Note: the PDK is modified. The flow below ran on IHP SG13G2 with a modified .lib file, in which the cells' delays, pin capacitances and power were randomly rescaled. The results are therefore not those of the original IHP SG13G2. The other PDK files (.lef, .gds, wire RC) are unchanged.

<file path="src/rtl/load_ctrl.sv">
// Load-path sequencer: issues the memory read, waits out the memory latency, strobes the MDR,
// then drives the load-size selects and the final register-file or PC write.
module load_ctrl #(
  parameter int unsigned MEM_LAT = 2
) (
  input  logic        clk,
  input  logic        reset_n,
  input  logic        start,
  input  logic [1:0]  size,
  input  logic [31:0] addr,
  input  logic [1:0]  exc_req,
  output logic [31:0] mem_addr,
  output logic        mem_rd,
  output logic        mdr_we,
  output logic [1:0]  load_sel,
  output logic [1:0]  exception_control,
  output logic        rf_we,
  output logic        pc_we,
  output logic        epc_we,
  output logic        busy,
  output logic        done
);

  typedef enum logic [2:0] {
    S_IDLE,
    S_ISSUE,
    S_WAIT,
    S_CAPTURE,
    S_WB
  } state_t;

  localparam logic [3:0] LP_CNT_INIT = 4'(MEM_LAT - 1);

  state_t      r_state;
  state_t      w_next;
  logic [3:0]  r_cnt;
  logic        r_isExc;
  logic [1:0]  r_size;
  logic [1:0]  r_code;
  logic [31:0] r_addr;

  always_ff @(posedge clk or negedge reset_n) begin
    if (!reset_n) begin
      r_state <= S_IDLE;
    end else begin
      r_state <= w_next;
    end
  end

  // Request latches; an exception outranks a simultaneous start, which is simply dropped.
  always_ff @(posedge clk or negedge reset_n) begin
    if (!reset_n) begin
      r_cnt   <= 4'd0;
      r_isExc <= 1'b0;
      r_size  <= 2'b10;
      r_code  <= 2'b00;
      r_addr  <= 32'd0;
    end else begin
      case (r_state)
        S_IDLE: begin
          if (exc_req != 2'b00) begin
            r_isExc <= 1'b1;
            r_code  <= exc_req;
            r_size  <= 2'b10;
            r_addr  <= {30'd0, exc_req} + 32'd252;
          end else if (start) begin
            r_isExc <= 1'b0;
            r_code  <= 2'b00;
            r_size  <= (size == 2'b11) ? 2'b10 : size;
            r_addr  <= addr;
          end
        end
        S_ISSUE: r_cnt <= LP_CNT_INIT;
        S_WAIT:  r_cnt <= r_cnt - 4'd1;
        default: ;
      endcase
    end
  end

  always_comb begin
    w_next            = r_state;
    mem_rd            = 1'b0;
    mdr_we            = 1'b0;
    rf_we             = 1'b0;
    pc_we             = 1'b0;
    epc_we            = 1'b0;
    done              = 1'b0;
    busy              = 1'b1;
    load_sel          = r_size;
    exception_control = r_code;
    case (r_state)
      S_IDLE: begin
        busy              = 1'b0;
        load_sel          = 2'b10;
        exception_control = 2'b00;
        if ((exc_req != 2'b00) || start) begin
          w_next = S_ISSUE;
        end
      end
      S_ISSUE: begin
        mem_rd = 1'b1;
        epc_we = r_isExc;
        w_next = (MEM_LAT == 1) ? S_CAPTURE : S_WAIT;
      end
      S_WAIT: begin
        // Counter was loaded with MEM_LAT-1, so leaving at 1 gives MEM_LAT-1 wait cycles.
        if (r_cnt <= 4'd1) begin
          w_next = S_CAPTURE;
        end
      end
      S_CAPTURE: begin
        mdr_we = 1'b1;
        w_next = S_WB;
      end
      S_WB: begin
        done   = 1'b1;
        rf_we  = ~r_isExc;
        pc_we  = r_isExc;
        w_next = S_IDLE;
      end
      default: begin
        w_next = S_IDLE;
      end
    endcase
  end

  assign mem_addr = r_addr;

endmodule

</file>
<file path="config.mk">
export PLATFORM = ihp-sg13g2
export DESIGN_NAME = load_ctrl
export DESIGN_NICKNAME = d
export VERILOG_FILES = /design/src/rtl/load_ctrl.sv
export SDC_FILE = /design/constraint.sdc
export NUM_CORES = 1
export LEC_CHECK = 0
export BUFFER_PORTS_ARGS = -buffer_cell sg13g2_buf_2
export CAP_MARGIN = 15
export CORE_ASPECT_RATIO = 0.75
export CORE_MARGIN = 20
export CORE_UTILIZATION = 45
export CTS_CLUSTER_SIZE = 6
export DETAILED_ROUTE_END_ITERATION = 16
export GPL_TIMING_DRIVEN = 0
export LIB_FILES = /design/modified/sg13g2_stdcell_typ_1p20V_25C.lib
export PLACE_DENSITY = 0.81
export SLEW_MARGIN = 30
export SYNTH_ARGS = -nofsm -noshare
export SYNTH_HDL_FRONTEND = slang
export SYNTH_SLANG_ARGS = --single-unit
</file>
<file path="constraint.sdc">
create_clock -name clk -period 1.4 [get_ports clk]
set_input_delay 0.07 -clock clk [delete_from_list [all_inputs] [get_ports clk]]
set_output_delay 0.07 -clock clk [all_outputs]
set_load 0.005 [all_outputs]
</file>
<file path="ihp-sg13g2_excerpts/config.mk">
# Some lines of ihp-sg13g2/config.mk
# The design's config.mk overrides what is set with ?=.
export DONT_USE_CELLS += \
sg13g2_lgcp_1 \
sg13g2_sighold \
sg13g2_slgcp_1 \
sg13g2_dfrbp_2
export MIN_ROUTING_LAYER    ?= Metal2
export MAX_ROUTING_LAYER    ?= Metal5
</file>
<file path="ihp-sg13g2_excerpts/tech.lef">
# Some lines of ihp-sg13g2/lef/sg13g2_tech.lef
LAYER Metal2
  TYPE ROUTING ;
  DIRECTION VERTICAL ;
  PITCH 0.48 ;
  WIDTH 0.20 ;
END Metal2
LAYER Metal3
  TYPE ROUTING ;
  DIRECTION HORIZONTAL ;
  PITCH 0.42 ;
  WIDTH 0.20 ;
END Metal3
LAYER Metal4
  TYPE ROUTING ;
  DIRECTION VERTICAL ;
  PITCH 0.48 ;
  WIDTH 0.20 ;
END Metal4
LAYER Metal5
  TYPE ROUTING ;
  DIRECTION HORIZONTAL ;
  PITCH 0.42 ;
  WIDTH 0.20 ;
END Metal5
# Some lines of ihp-sg13g2/lef/sg13g2_stdcell.lef
SITE CoreSite
  CLASS CORE ;
  SIZE 0.48 BY 3.78 ;
END CoreSite
</file>
<file path="ihp-sg13g2_excerpts/setRC.tcl">
# Some lines of ihp-sg13g2/setRC.tcl
# Resistance in kohm and capacitance in pF, per um of wire. Final timing uses extracted values instead.
set_layer_rc -layer Metal2 -resistance 2.53519E-03 -capacitance 1.69121E-04
set_layer_rc -layer Metal3 -resistance 1.54329E-03 -capacitance 1.82832E-04
set_layer_rc -layer Metal4 -resistance 6.31424E-04 -capacitance 1.66454E-04
set_layer_rc -layer Metal5 -resistance 6.84051E-04 -capacitance 8.57431E-05
set_wire_rc -signal -resistance 2.07259E-03 -capacitance 1.73072E-04
set_wire_rc -clock -resistance 2.48603E-03 -capacitance 1.44812E-04
</file>
<file path="ihp-sg13g2_excerpts/modified/cells.lib">
/* Modified .lib (not the original IHP SG13G2 values) */
/* An excerpt, not the whole library; the values are the modified ones that the flow read. It holds,
   for a selection of cell families, the type with the most total area after synthesis of run 1.
   Some cells of the worst setup path after synthesis of run 1 are included. Delay tables are given
   for some arcs of that path, cut to the rows and columns near its slews and loads. Where several
   tables fit an arc's edges, the slowest sets its delay; tables that set no delay on this path are
   left out. Further tables are examples, with their first few index points only. Other cells,
   attributes and tables are omitted. */
/* /design/modified/sg13g2_stdcell_typ_1p20V_25C.lib (modified) */
library (sg13g2_stdcell_typ_1p20V_25C) {
  delay_model : table_lookup;
  capacitive_load_unit (1,pf);
  leakage_power_unit : "1pW";
  time_unit : "1ns";
  voltage_unit : "1V";
  nom_voltage : 1.2;
  power_lut_template (POWER_7x7ds1) {
    variable_1 : input_transition_time;
    variable_2 : total_output_net_capacitance;
  }
  lu_table_template (TIMING_DELAY_7x7ds1) {
    variable_1 : input_net_transition;
    variable_2 : total_output_net_capacitance;
  }
  power_lut_template (passive_POWER_7x1ds1) {
    variable_1 : input_transition_time;
  }
  cell (sg13g2_a21o_1) {
    area : 12.7008;
    cell_leakage_power : 148.798;
    pin (X) {
      direction : "output";
      function : "((A1*A2)+B1)";
      max_capacitance : 0.3;
      timing () {
        related_pin : "A1";
        timing_sense : positive_unate;
        timing_type : combinational;
        cell_rise (TIMING_DELAY_7x7ds1) {
          index_1 ("0.0186, 0.0966, 0.174");
          index_2 ("0.001, 0.0234");
          values ( \
            "0.0702688, 0.13177", \
            "0.101479, 0.163089", \
            "0.123598, 0.186185" \
          );
        }
      }
    }
    pin (A1) {
      direction : "input";
      capacitance : 0.00304369;
    }
    pin (A2) {
      direction : "input";
      capacitance : 0.00314422;
    }
    pin (B1) {
      direction : "input";
      capacitance : 0.00294743;
    }
  }
  cell (sg13g2_and2_1) {
    area : 9.072;
    cell_leakage_power : 149.995;
    pin (X) {
      direction : "output";
      function : "(A*B)";
      max_capacitance : 0.3;
      timing () {
        related_pin : "A";
        timing_sense : positive_unate;
        timing_type : combinational;
        cell_rise (TIMING_DELAY_7x7ds1) {
          index_1 ("0.0186, 0.0966, 0.174");
          index_2 ("0.001, 0.0234");
          values ( \
            "0.0550269, 0.112118", \
            "0.0817444, 0.139643", \
            "0.0992771, 0.157862" \
          );
        }
      }
    }
    pin (A) {
      direction : "input";
      capacitance : 0.00345788;
    }
    pin (B) {
      direction : "input";
      capacitance : 0.00344912;
    }
  }
  cell (sg13g2_buf_8) {
    area : 23.5872;
    cell_leakage_power : 671.909;
    pin (X) {
      direction : "output";
      function : "A";
      max_capacitance : 2.4;
      timing () {
        related_pin : "A";
        timing_sense : positive_unate;
        timing_type : combinational;
        cell_fall (TIMING_DELAY_7x7ds1) {
          index_1 ("0.0186, 0.0966");
          index_2 ("0.001, 0.1872");
          values ( \
            "0.0579975, 0.118297", \
            "0.0921822, 0.153595" \
          );
        }
      }
    }
    pin (A) {
      direction : "input";
      capacitance : 0.00796618;
    }
  }
  cell (sg13g2_dfrbpq_1) {
    area : 48.9888;
    cell_leakage_power : 653.46;
    pin (Q) {
      direction : "output";
      function : "IQ";
      max_capacitance : 0.3;
      timing () {
        related_pin : "CLK";
        timing_sense : non_unate;
        timing_type : rising_edge;
        cell_fall (TIMING_DELAY_7x7ds1) {
          index_1 ("0.0186, 0.0966");
          index_2 ("0.001, 0.0234, 0.039");
          values ( \
            "0.146571, 0.198662, 0.231544", \
            "0.182299, 0.23451, 0.267523" \
          );
        }
      }
    }
    pin (CLK) {
      direction : "input";
      capacitance : 0.00318513;
      internal_power () {
        rise_power (passive_POWER_7x1ds1) {
          index_1 ("0.0186, 0.0966");
          values ( \
            "0.0121515, 0.0117266" \
          );
        }
      }
    }
    pin (D) {
      direction : "input";
      capacitance : 0.00163256;
    }
    pin (RESET_B) {
      direction : "input";
      capacitance : 0.00584966;
    }
    ff (IQ,IQN) {
      clear : "RESET_B'";
      clocked_on : "CLK";
      next_state : "D";
    }
  }
  cell (sg13g2_inv_1) {
    area : 5.4432;
    cell_leakage_power : 47.8824;
    pin (Y) {
      direction : "output";
      function : "!(A)";
      max_capacitance : 0.3;
    }
    pin (A) {
      direction : "input";
      capacitance : 0.00272408;
    }
  }
  cell (sg13g2_inv_8) {
    area : 18.144;
    pin (Y) {
      direction : "output";
      function : "!(A)";
      max_capacitance : 2.4;
      timing () {
        related_pin : "A";
        timing_sense : negative_unate;
        timing_type : combinational;
        cell_fall (TIMING_DELAY_7x7ds1) {
          index_1 ("0.0186, 0.0966, 0.174");
          index_2 ("0.001, 0.1872");
          values ( \
            "0.0119528, 0.0542358", \
            "0.0233136, 0.0884145", \
            "0.0290398, 0.113874" \
          );
        }
      }
    }
    pin (A) {
      direction : "input";
      capacitance : 0.0213282;
    }
  }
  cell (sg13g2_mux2_1) {
    area : 18.144;
    cell_leakage_power : 194.608;
    pin (X) {
      direction : "output";
      function : "(!S*A0)+(S*A1)";
      max_capacitance : 0.3;
      timing () {
        related_pin : "S";
        timing_sense : negative_unate;
        timing_type : combinational;
        when : "(A0 * !A1)";
        cell_fall (TIMING_DELAY_7x7ds1) {
          index_1 ("0.0186, 0.0966");
          index_2 ("0.001, 0.0234, 0.039");
          values ( \
            "0.164942, 0.243574, 0.286565", \
            "0.20467, 0.283216, 0.326353" \
          );
        }
      }
    }
    pin (A0) {
      direction : "input";
      capacitance : 0.00261372;
    }
    pin (A1) {
      direction : "input";
      capacitance : 0.00271153;
    }
    pin (S) {
      direction : "input";
      capacitance : 0.00474729;
    }
  }
  cell (sg13g2_nand4_1) {
    area : 10.8864;
    cell_leakage_power : 113.549;
    pin (Y) {
      direction : "output";
      function : "!(A*B*C*D)";
      max_capacitance : 0.3;
      timing () {
        related_pin : "A";
        timing_sense : negative_unate;
        timing_type : combinational;
        cell_rise (TIMING_DELAY_7x7ds1) {
          index_1 ("0.0186, 0.0966, 0.174");
          index_2 ("0.001, 0.0234");
          values ( \
            "0.0179879, 0.0598966", \
            "0.0346667, 0.0884387", \
            "0.0429473, 0.111199" \
          );
        }
      }
      internal_power () {
        related_pin : "D";
        rise_power (POWER_7x7ds1) {
          index_1 ("0.0186, 0.0966");
          index_2 ("0.001, 0.0234");
          values ( \
            "0.00327004, 0.00321751", \
            "0.00298675, 0.00310095" \
          );
        }
      }
    }
    pin (A) {
      direction : "input";
      capacitance : 0.00407686;
    }
    pin (B) {
      direction : "input";
      capacitance : 0.00427468;
    }
    pin (C) {
      direction : "input";
      capacitance : 0.00430128;
    }
    pin (D) {
      direction : "input";
      capacitance : 0.00425906;
    }
  }
  cell (sg13g2_nor2_2) {
    area : 10.8864;
    pin (Y) {
      direction : "output";
      function : "!(A+B)";
      max_capacitance : 0.3;
      timing () {
        related_pin : "A";
        timing_sense : negative_unate;
        timing_type : combinational;
        cell_rise (TIMING_DELAY_7x7ds1) {
          index_1 ("0.0186, 0.0966");
          index_2 ("0.0234, 0.039, 0.0648");
          values ( \
            "0.106203, 0.15156, 0.226241", \
            "0.136898, 0.183051, 0.258155" \
          );
        }
      }
    }
    pin (A) {
      direction : "input";
      capacitance : 0.00557119;
    }
    pin (B) {
      direction : "input";
      capacitance : 0.00538015;
    }
  }
  cell (sg13g2_nor3_1) {
    area : 9.072;
    cell_leakage_power : 72.2639;
    pin (Y) {
      direction : "output";
      function : "!(A+B+C)";
      max_capacitance : 0.3;
    }
    pin (A) {
      direction : "input";
      capacitance : 0.00289054;
    }
    pin (B) {
      direction : "input";
      capacitance : 0.00290137;
    }
    pin (C) {
      direction : "input";
      capacitance : 0.00278281;
    }
  }
  cell (sg13g2_o21ai_1) {
    area : 9.072;
    cell_leakage_power : 165.898;
    pin (Y) {
      direction : "output";
      function : "!((A1+A2)*B1)";
      max_capacitance : 0.3;
      timing () {
        related_pin : "A1";
        timing_sense : negative_unate;
        timing_type : combinational;
        cell_rise (TIMING_DELAY_7x7ds1) {
          index_1 ("0.0186, 0.0966, 0.174");
          index_2 ("0.001, 0.0234, 0.039");
          values ( \
            "0.0461206, 0.154303, 0.228379", \
            "0.0657903, 0.176662, 0.250934", \
            "0.07858, 0.195798, 0.270341" \
          );
        }
      }
      internal_power () {
        related_pin : "B1";
        rise_power (POWER_7x7ds1) {
          index_1 ("0.0186, 0.0966");
          index_2 ("0.001, 0.0234, 0.039");
          values ( \
            "0.0014327, 0.00186716, 0.00186071", \
            "0.00130295, 0.00166749, 0.00170045" \
          );
        }
      }
    }
    pin (A1) {
      direction : "input";
      capacitance : 0.00310183;
    }
    pin (A2) {
      direction : "input";
      capacitance : 0.00307335;
    }
    pin (B1) {
      direction : "input";
      capacitance : 0.00295286;
    }
  }
  cell (sg13g2_or2_1) {
    area : 9.072;
    cell_leakage_power : 135.576;
    pin (X) {
      direction : "output";
      function : "(A+B)";
      max_capacitance : 0.3;
      timing () {
        related_pin : "A";
        timing_sense : positive_unate;
        timing_type : combinational;
        cell_rise (TIMING_DELAY_7x7ds1) {
          index_1 ("0.0186, 0.0966");
          index_2 ("0.001, 0.0234");
          values ( \
            "0.0597487, 0.129681", \
            "0.0991422, 0.16963" \
          );
        }
      }
    }
    pin (A) {
      direction : "input";
      capacitance : 0.00343156;
    }
    pin (B) {
      direction : "input";
      capacitance : 0.003193;
    }
  }
  cell (sg13g2_xnor2_1) {
    area : 14.5152;
    cell_leakage_power : 163.604;
    pin (Y) {
      direction : "output";
      function : "!(A^B)";
      max_capacitance : 0.3;
      timing () {
        related_pin : "A";
        timing_sense : non_unate;
        timing_type : combinational;
        cell_rise (TIMING_DELAY_7x7ds1) {
          index_1 ("0.0186, 0.0966, 0.174");
          index_2 ("0.001, 0.0234, 0.039");
          values ( \
            "0.0402531, 0.137947, 0.204497", \
            "0.060634, 0.161751, 0.22857", \
            "0.0732949, 0.182312, 0.249708" \
          );
        }
      }
    }
    pin (A) {
      direction : "input";
      capacitance : 0.00730833;
    }
    pin (B) {
      direction : "input";
      capacitance : 0.0066148;
    }
  }
}
</file>
(results with the modified .lib)
Cells and area after synthesis of run 1, for the excerpt's cell types
{ "synth_cells_by_type": {"columns": ["lib_cell", "count", "area_um2"], "rows": [
  ["dfrbpq_1", 44, 2155.5],
  ["o21ai_1", 34, 308.4],
  ["nand4_1", 24, 261.3],
  ["mux2_1", 11, 199.6],
  ["inv_1", 33, 179.6],
  ["buf_8", 6, 141.5],
  ["and2_1", 7, 63.5],
  ["nor3_1", 7, 63.5],
  ["a21o_1", 4, 50.8],
  ["inv_8", 1, 18.1],
  ["xnor2_1", 1, 14.5],
  ["nor2_2", 1, 10.9],
  ["or2_1", 1, 9.1],
  ["other types (10)", 37, 312.0],
  ["total", 211, 3788.4]
]} }

Worst setup path after synthesis of run 1, arc by arc
No wires, ideal clock.
{ "synth_launch": {"kind": "register to register", "launch_clk_at_ns": 0.0000} }
{ "synth_arcs": {"columns": ["lib_cell", "pins", "edge_in_out", "in_slew_ns", "load_pF", "cell_delay_ns", "t_out_ns"], "rows": [
  ["dfrbpq_1", "CLK to Q", "rise to fall", 0.0000, 0.0078, 0.1539, 0.1539],
  ["buf_8", "A to X", "fall to fall", 0.0324, 0.0370, 0.0757, 0.2297],
  ["nor3_2", "A to Y", "fall to rise", 0.0274, 0.0081, 0.1044, 0.3341],
  ["buf_8", "A to X", "rise to rise", 0.0903, 0.0527, 0.1023, 0.4363],
  ["inv_8", "A to Y", "rise to fall", 0.0388, 0.0333, 0.0232, 0.4596],
  ["nor2_2", "A to Y", "fall to rise", 0.0167, 0.0416, 0.1584, 0.6180],
  ["buf_8", "A to X", "rise to rise", 0.1878, 0.0468, 0.1290, 0.7470],
  ["mux2_1", "S to X", "rise to fall", 0.0401, 0.0016, 0.1782, 0.9251]
]} }
{ "synth_path_end": {"t_arrival_ns": 0.9251, "required_ns": 1.2821, "slack_ns": 0.3570} }

(results with the modified .lib)
==> results of run 1 <==
state kept, by name, summed over array words and instances (netlist names):
register  count
r_state       3
mem_addr     32
r_size        2
r_isExc       1
r_cnt         4
r_code        2
metal layers:
metal,track usage [%],wire [um]
Metal4,0,60
Metal2,17.2,4630
Metal5,0,0
Metal3,13.0,4540
layout make-up:
type | instances | area, sq um | share of cell area [%]
flip-flops and latches | 44 | 2160 | 40.3
repair buffers | 129 | 1370 | 25.6
multi-input cells | 118 | 1230 | 23.0
plain buffers | 15 | 209 | 3.90
inverters | 34 | 198 | 3.70
clock buffers | 13 | 189 | 3.53
cells by family after synthesis:
| logic type | synth area share (%) |
|---|---|
| AOI/OAI and AO/OA | 10.1 |
| xor gates and xnor gates | 0.383 |
| buffers and inverters | 10.7 |
| DFF | 56.9 |
| muxes | 5.27 |
| and+or+nand+nor | 16.7 |
repair_timing:
action                                 in CTS  in global routing
hold buffers                               24                  0
setup endpoints to repair                  39                 19
pin swaps                                   2                  1
gates resized for setup                    13                  4
endpoints found under the hold margin      24                  0
setup buffers                               1                  1
power by group:
part / switching [uW] / internal, uW / total, uW
registers: 166 / 2560 / 2720
logic: 840 / 813 / 1650
clock network: 301 / 244 / 545
worst register-to-register path: cells and delay by family (launching register included):
family	cells	stage delay, ns
buffers and inverters	8	0.64
flip-flops	1	0.18
multiplexers	1	0.20
AND/OR/NAND/NOR	2	0.21
cells in the final DEF (no fill, tap or decap), drive strengths merged:
master and count:
mux2 11, xnor2 1, inv 34, nand2 4, a21o 4, nor3 8
nor4 1, nor2b 2, nand2b 6, dfrbpq 44, nor2 9, dlygate4sd3 24
and2 7, nand4 24, a22oi 2, o21ai 34, buf 133, or2 1
nand3 4
final timing paths:
path / to / slack [ns]
max: mem_addr[5] / 0.08
min: r_code[1] / 0.03
max reg2reg: mem_addr[5] / 0.08
min reg2reg: mem_addr[30] / 0.26
max in group asynchronous: r_size[0] / 0.62
min in group asynchronous: r_state[1] / 0.15
metrics by stage:
stage               power (uW)  hold WS [ns]  cell area [sq um]  TNS, ns
floorplan                 3650         0.142               3790        0
global placement          4150         0.204               4510        0
detailed placement        4270         0.207               4680   -16.50
CTS                       4900        0.0231               5310        0
global route              5160        0.0117               5340        0
finish                    4920        0.0323               5340        0
==> summary.txt, run 1 <==
Outcome
  – Outcome: finished clean

Worst setup path
  – Crit-path most repeated cell: buf_8
  – CP top delay family: buffers and inverters
  – CP endpoint kind: flop
  – Worst-path cell chain: buf_8 -> buf_2 -> nor3_2 -> buf_8 -> buf_8 -> inv_8 -> buf_4 -> nor2_2 -> buf_1 -> buf_4 -> mux2_1
  – Crit path max fanout: 8
  – Stages on the worst setup path: 11
  – Crit path arrival time: 1.42 ns
  – Worst setup path class: reg2reg
  – Critical path launch point: r_state[1]
  – Crit path max-delay cell type: mux2_1
  – Worst Path Buf+Inv: 8
  – Setup crit start kind: flop
  – Worst R2R Path Depth: 11
  – Worst R2R Start: r_state[1]
  – Worst EP required: about 1.5 ns
  – Crit-path max cell delay: approximately 0.20 ns

Hold path
  – HP Class: in2reg
  – Hold depth: 3
  – Worst hold start: exc_req[1]

Global route
  – Residual overflow from global routing: 0
  – Initial antenna violation count: 0
  – GR Util All Layers: 7.41%
  – Number of global-route vias before repair: roughly 2100
  – First-pass GRT wire length: between 10 and 15 mm
  – Largest net degree at the start of global routing: 9

CTS
  – CTS tree: done
  – H-Tree Depth: 3
  – CTS Buf Count: 9
  – Clock transition at the registers of the reported paths: ~0.040 ns
  – Clock Latency Late Sink: approximately 0.21 ns
  – Root Buffer: buf_4
  – Clk buf depth: 2
  – Clock sink total: 44

Floorplanning
  – Width of the chip: around 150 um
  – I/O pin cnt: between 80 and 90
  – DIE AREA: around 0.017 sq mm
  – Core box area: roughly 0.0080 sq mm
  – Tap cells: 0
  – Die Ht: 119 um
  – Starting Density: around 47%
  – Core Rows: 20

Placement
  – Post-DP HPWL: between 7 and 8 mm
  – Place WS: -0.639 ns
  – Post-Place Cells: between 300 and 400
  – IO buf count: 80
  – Routability cong.: between 0.5 and 0.6

Synthesis
  – YS warnings: 1
  – Cell area after synthesis: 0.00379 sq mm
  – Count leader, synth: dfrbpq_1
  – Synth cell count leaders: dfrbpq_1, o21ai_1, inv_1
  – Synth Register Bits: 44
  – Synth top area share: 56.9%
  – Share of the yosys chip area belonging to registers: a little under three fifths
  – Syn nets: between 200 and 300
  – Most area-hungry cell type in the Yosys netlist: dfrbpq_1
  – Cell variety after synth: 23
  – Mean Syn Cell Area: about 18 sq um
  – Synth top area cells: dfrbpq_1, o21ai_1, nand4_1, mux2_1, inv_1
  – Synth Flop Type: dfrbpq_1
  – Post-Synthesis Cells: between 200 and 250

Flow run
  – MaxCap Viol Count: 0

Layout
  – Layout area overhead: 41.0%
  – Post-layout nets: just under 400
  – Filler cell count: roughly 400
  – Final Util: approximately two thirds
  – Fin cells: approximately 350
  – Fraction of layout cells with a size suffix above 1: between 30% and 40%
  – Ant diodes: 0

Detailed routing
  – First-pass detailed-route iteration total: 4
  – Routed vias/inst: around 5.5
  – Via count: about 1900
  – ANT nets after route: 0
  – Drt wl/cell: roughly 26 um
  – Routed WL: 9.23 mm
  – Post-route DRC: 0
  – Initial DRC Count: 80

Power
  – Leakage power: 0.184 uW
  – VDD IR max: around 7700 uV
  – PwrDens: approximately 900 mW/mm^2

Timing
  – Period minus WS final: about 1.3 ns
  – Final hold violations: 0
  – RSZ-0062 raised after global routing: no
  – Final number of max-transition violations: 0
  – Finish-stage setup viols: 0
  – Part of the cycle the worst path needs: ~95%
  – Final WS setup: between 0.07 and 0.08 ns
  – Clock Skew: 0.00317 ns
  – Fmax: 756 MHz
  – Max-fanout violation count: 0
  – Max_slew headroom: between 80% and 90%
  – Worst-Margin Slew: around 0.25 ns
Note: power is estimated with default switching activity, not from simulation.
==> run 2, diff against run 1 <==
PLACE_DENSITY = 0.84   (was 0.81)
clock period = 1.2 ns   (was 1.4 ns; I/O delays follow)
(results with the modified .lib)
==> run 2 against run 1 <==
  * Die area stayed put
  * Sequential cell count unchanged
  * Non-clock buffer count increased by 4
  * Clock skew barely moved
  * Register-to-register slack worse by 0.04 ns
  * Global-route usage rose by 0.40 points
  * Via count increased by 3.3%
  * Hold slack worse by 0.023 ns
  * Critical path depth decreased by 1
  * Count of clock-buffer cells in the layout unchanged
  * Utilization rose by 1.6 points
==> summary.txt, run 2 (synthesis gave the netlist of run 1 again) <==
Timing
  – Finish-stage setup viols: 0
  – Max-fanout violation count: 0
  – Worst-Margin Slew: approximately 0.25 ns
  – Max_slew headroom: ~90%
  – Final number of max-transition violations: 0
  – Final WS setup: 0.0393 ns
  – Period minus WS final: roughly 1.2 ns
  – Clock Skew: between 0.002 and 0.003 ns
  – Part of the cycle the worst path needs: between 90% and 100%
  – Final hold violations: 0
  – Fmax: around 860 MHz
  – Setup total negative slack: 0 ns

Global route
  – First-pass GRT wire length: between 10 and 15 mm
  – Number of global-route vias before repair: 2174
  – Largest net degree at the start of global routing: 9
  – Initial antenna violation count: 0
  – Residual overflow from global routing: 0
  – GR Util All Layers: under 10%

Placement
  – Place WS: -0.823 ns
  – IO buf count: 80
  – Routability cong.: ~0.58
  – Placed Area: ~0.0047 sq mm
  – Post-DP HPWL: 7.23 mm

Detailed routing
  – Wire length on Metal3: 4.53 mm
  – Via count: approximately 2000
  – Routed WL: 9.59 mm
  – Post-route DRC: 0
  – Drt wl/cell: around 27 um
  – First-pass detailed-route iteration total: 4
  – WL Metal4: 150 um
  – Initial DRC Count: a little under 60
  – ANT nets after route: 0
  – Routed vias/inst: between 5 and 6
  – WL Metal2: between 4 and 5 mm

Power
  – Sw frac: a little over a quarter
  – Power, Total: 5960 uW
  – Combinational power share: between 30 and 40%
  – Flop pwr share: about 54%
  – Leakage power: roughly 0.19 uW
  – Cell internal pwr: between 4000 and 5000 uW
  – VDD IR max: between 10000 and 15000 uV
  – Clock network power share: 10.6%
  – Sw Pwr: between 1500 and 2000 uW
  – PwrDens: between 1000 and 1500 mW/mm^2

Floorplanning
  – Die Ht: ~120 um
  – Core box area: 0.00798 sq mm
  – Starting Density: between 40% and 50%
  – Tap cells: 0
  – I/O pin cnt: 82
  – Core Rows: 20
  – Width of the chip: approximately 150 um
  – DIE AREA: between 0.015 and 0.02 sq mm

CTS
  – H-Tree Depth: 3
  – CTS Buf Count: 9
  – Root Buffer: buf_4
  – CTS tree: done
  – Clock Latency Late Sink: roughly 0.21 ns
  – Clock transition at the registers of the reported paths: approximately 0.04 ns
  – Clock sink total: 44
  – Clk buf depth: 2

Layout
  – Number of flip-flops in the largest register: 32
  – Commonest non-fill, non-tap cell in the layout: buf_2
  – Fraction of layout cells with a size suffix above 1: about a third
  – Layout area overhead: 44.5%
  – Post-layout nets: ~400
  – Final Util: around two thirds
  – Filler cell count: 378
  – Commonest non-fill, non-tap cells in the layout: buf_2, dfrbpq_1, o21ai_1
  – Fin area: approximately 0.0055 sq mm
  – Ant diodes: 0

Flow run
  – MaxCap Viol Count: 0

Worst setup path
  – Crit path max fanout: 8
  – Internal reg-to-reg setup slack: 0.04 ns
  – Setup crit start kind: flop
  – Crit path max-delay cell type: dfrbpq_2
  – CP endpoint kind: flop
  – Crit-path most repeated cell: buf_8
  – Crit-path max cell delay: around 0.20 ns
  – Crit path arrival time: 1.26 ns
  – Worst EP required: approximately 1.3 ns
  – Worst setup path class: reg2reg
  – Worst-path cell chain: buf_8 -> nor3_2 -> buf_8 -> buf_16 -> inv_8 -> buf_8 -> nor2_2 -> buf_2 -> buf_8 -> mux2_1

Outcome
  – Outcome: finished clean

Hold path
  – HP Class: in2reg
-- run 2: layer usage --
| metal | vias up | track usage (%) | share of wire [%] |
|---|---|---|---|
| Metal5 | - | 0 | 0 |
| Metal4 | 0 | 0 | 1.6 |
| Metal3 | 40 | 13.2 | 47 |
| Metal2 | 922 | 18.8 | 51 |
| Metal1 | 1039 | - | - |
-- run 2: path summary, 6_finish.rpt --
check / from / depth (start not counted) / to
max: r_state[1] / 10 / mem_addr[1]
min: exc_req[1] / 3 / r_code[1]
max reg2reg: r_state[1] / 10 / mem_addr[1]
min reg2reg: mem_addr[16] / 2 / mem_addr[16]
max in group asynchronous: reset_n / 3 / mem_addr[15]
min in group asynchronous: reset_n / 2 / r_state[1]
-- run 2: through the flow --
stage | hold WS, ns | cells
after floorplan | 0.132 | 211
after global placement | 0.194 | 291
after detailed placement | 0.197 | 313
after CTS | 0.00420 | 357
after global routing | 0.00163 | 357
final | 0.00884 | 357
-- run 2: worst max-delay path, delay by kind of cell (launching register included) --
kind	cells	cell delay, ns
and+or+nand+nor	2	0.18
DFF	1	0.20
buffers and inverters	7	0.47
muxes	1	0.19
-- run 2: power groups by stage --
stage	registers [uW]	clock network, uW	logic, uW
after floorplan	3170	0	1090
after global placement	3180	0	1660
after detailed placement	3190	0	1800
after CTS	3180	645	2160
after global routing	3240	693	2320
final	3200	635	2130
-- run 2: layout make-up --
class                   count  area (sq um)  area share [%]
clock buffers              13           189            3.45
multi-input cells         118          1230            22.4
repair buffers            135          1540            28.1
inverters                  34           198            3.61
plain buffers              13           161            2.95
flip-flops and latches     44          2160            39.4
-- run 2: repair_timing --
| item | in CTS | in global routing |
|---|---|---|
| hold buffers | 24 | 0 |
| setup buffers | 7 | 2 |
| hold endpoints to repair | 24 | 0 |
| setup endpoints to repair | 41 | 28 |
| pin swaps | 2 | 1 |
| gates resized for setup | 30 | 3 |
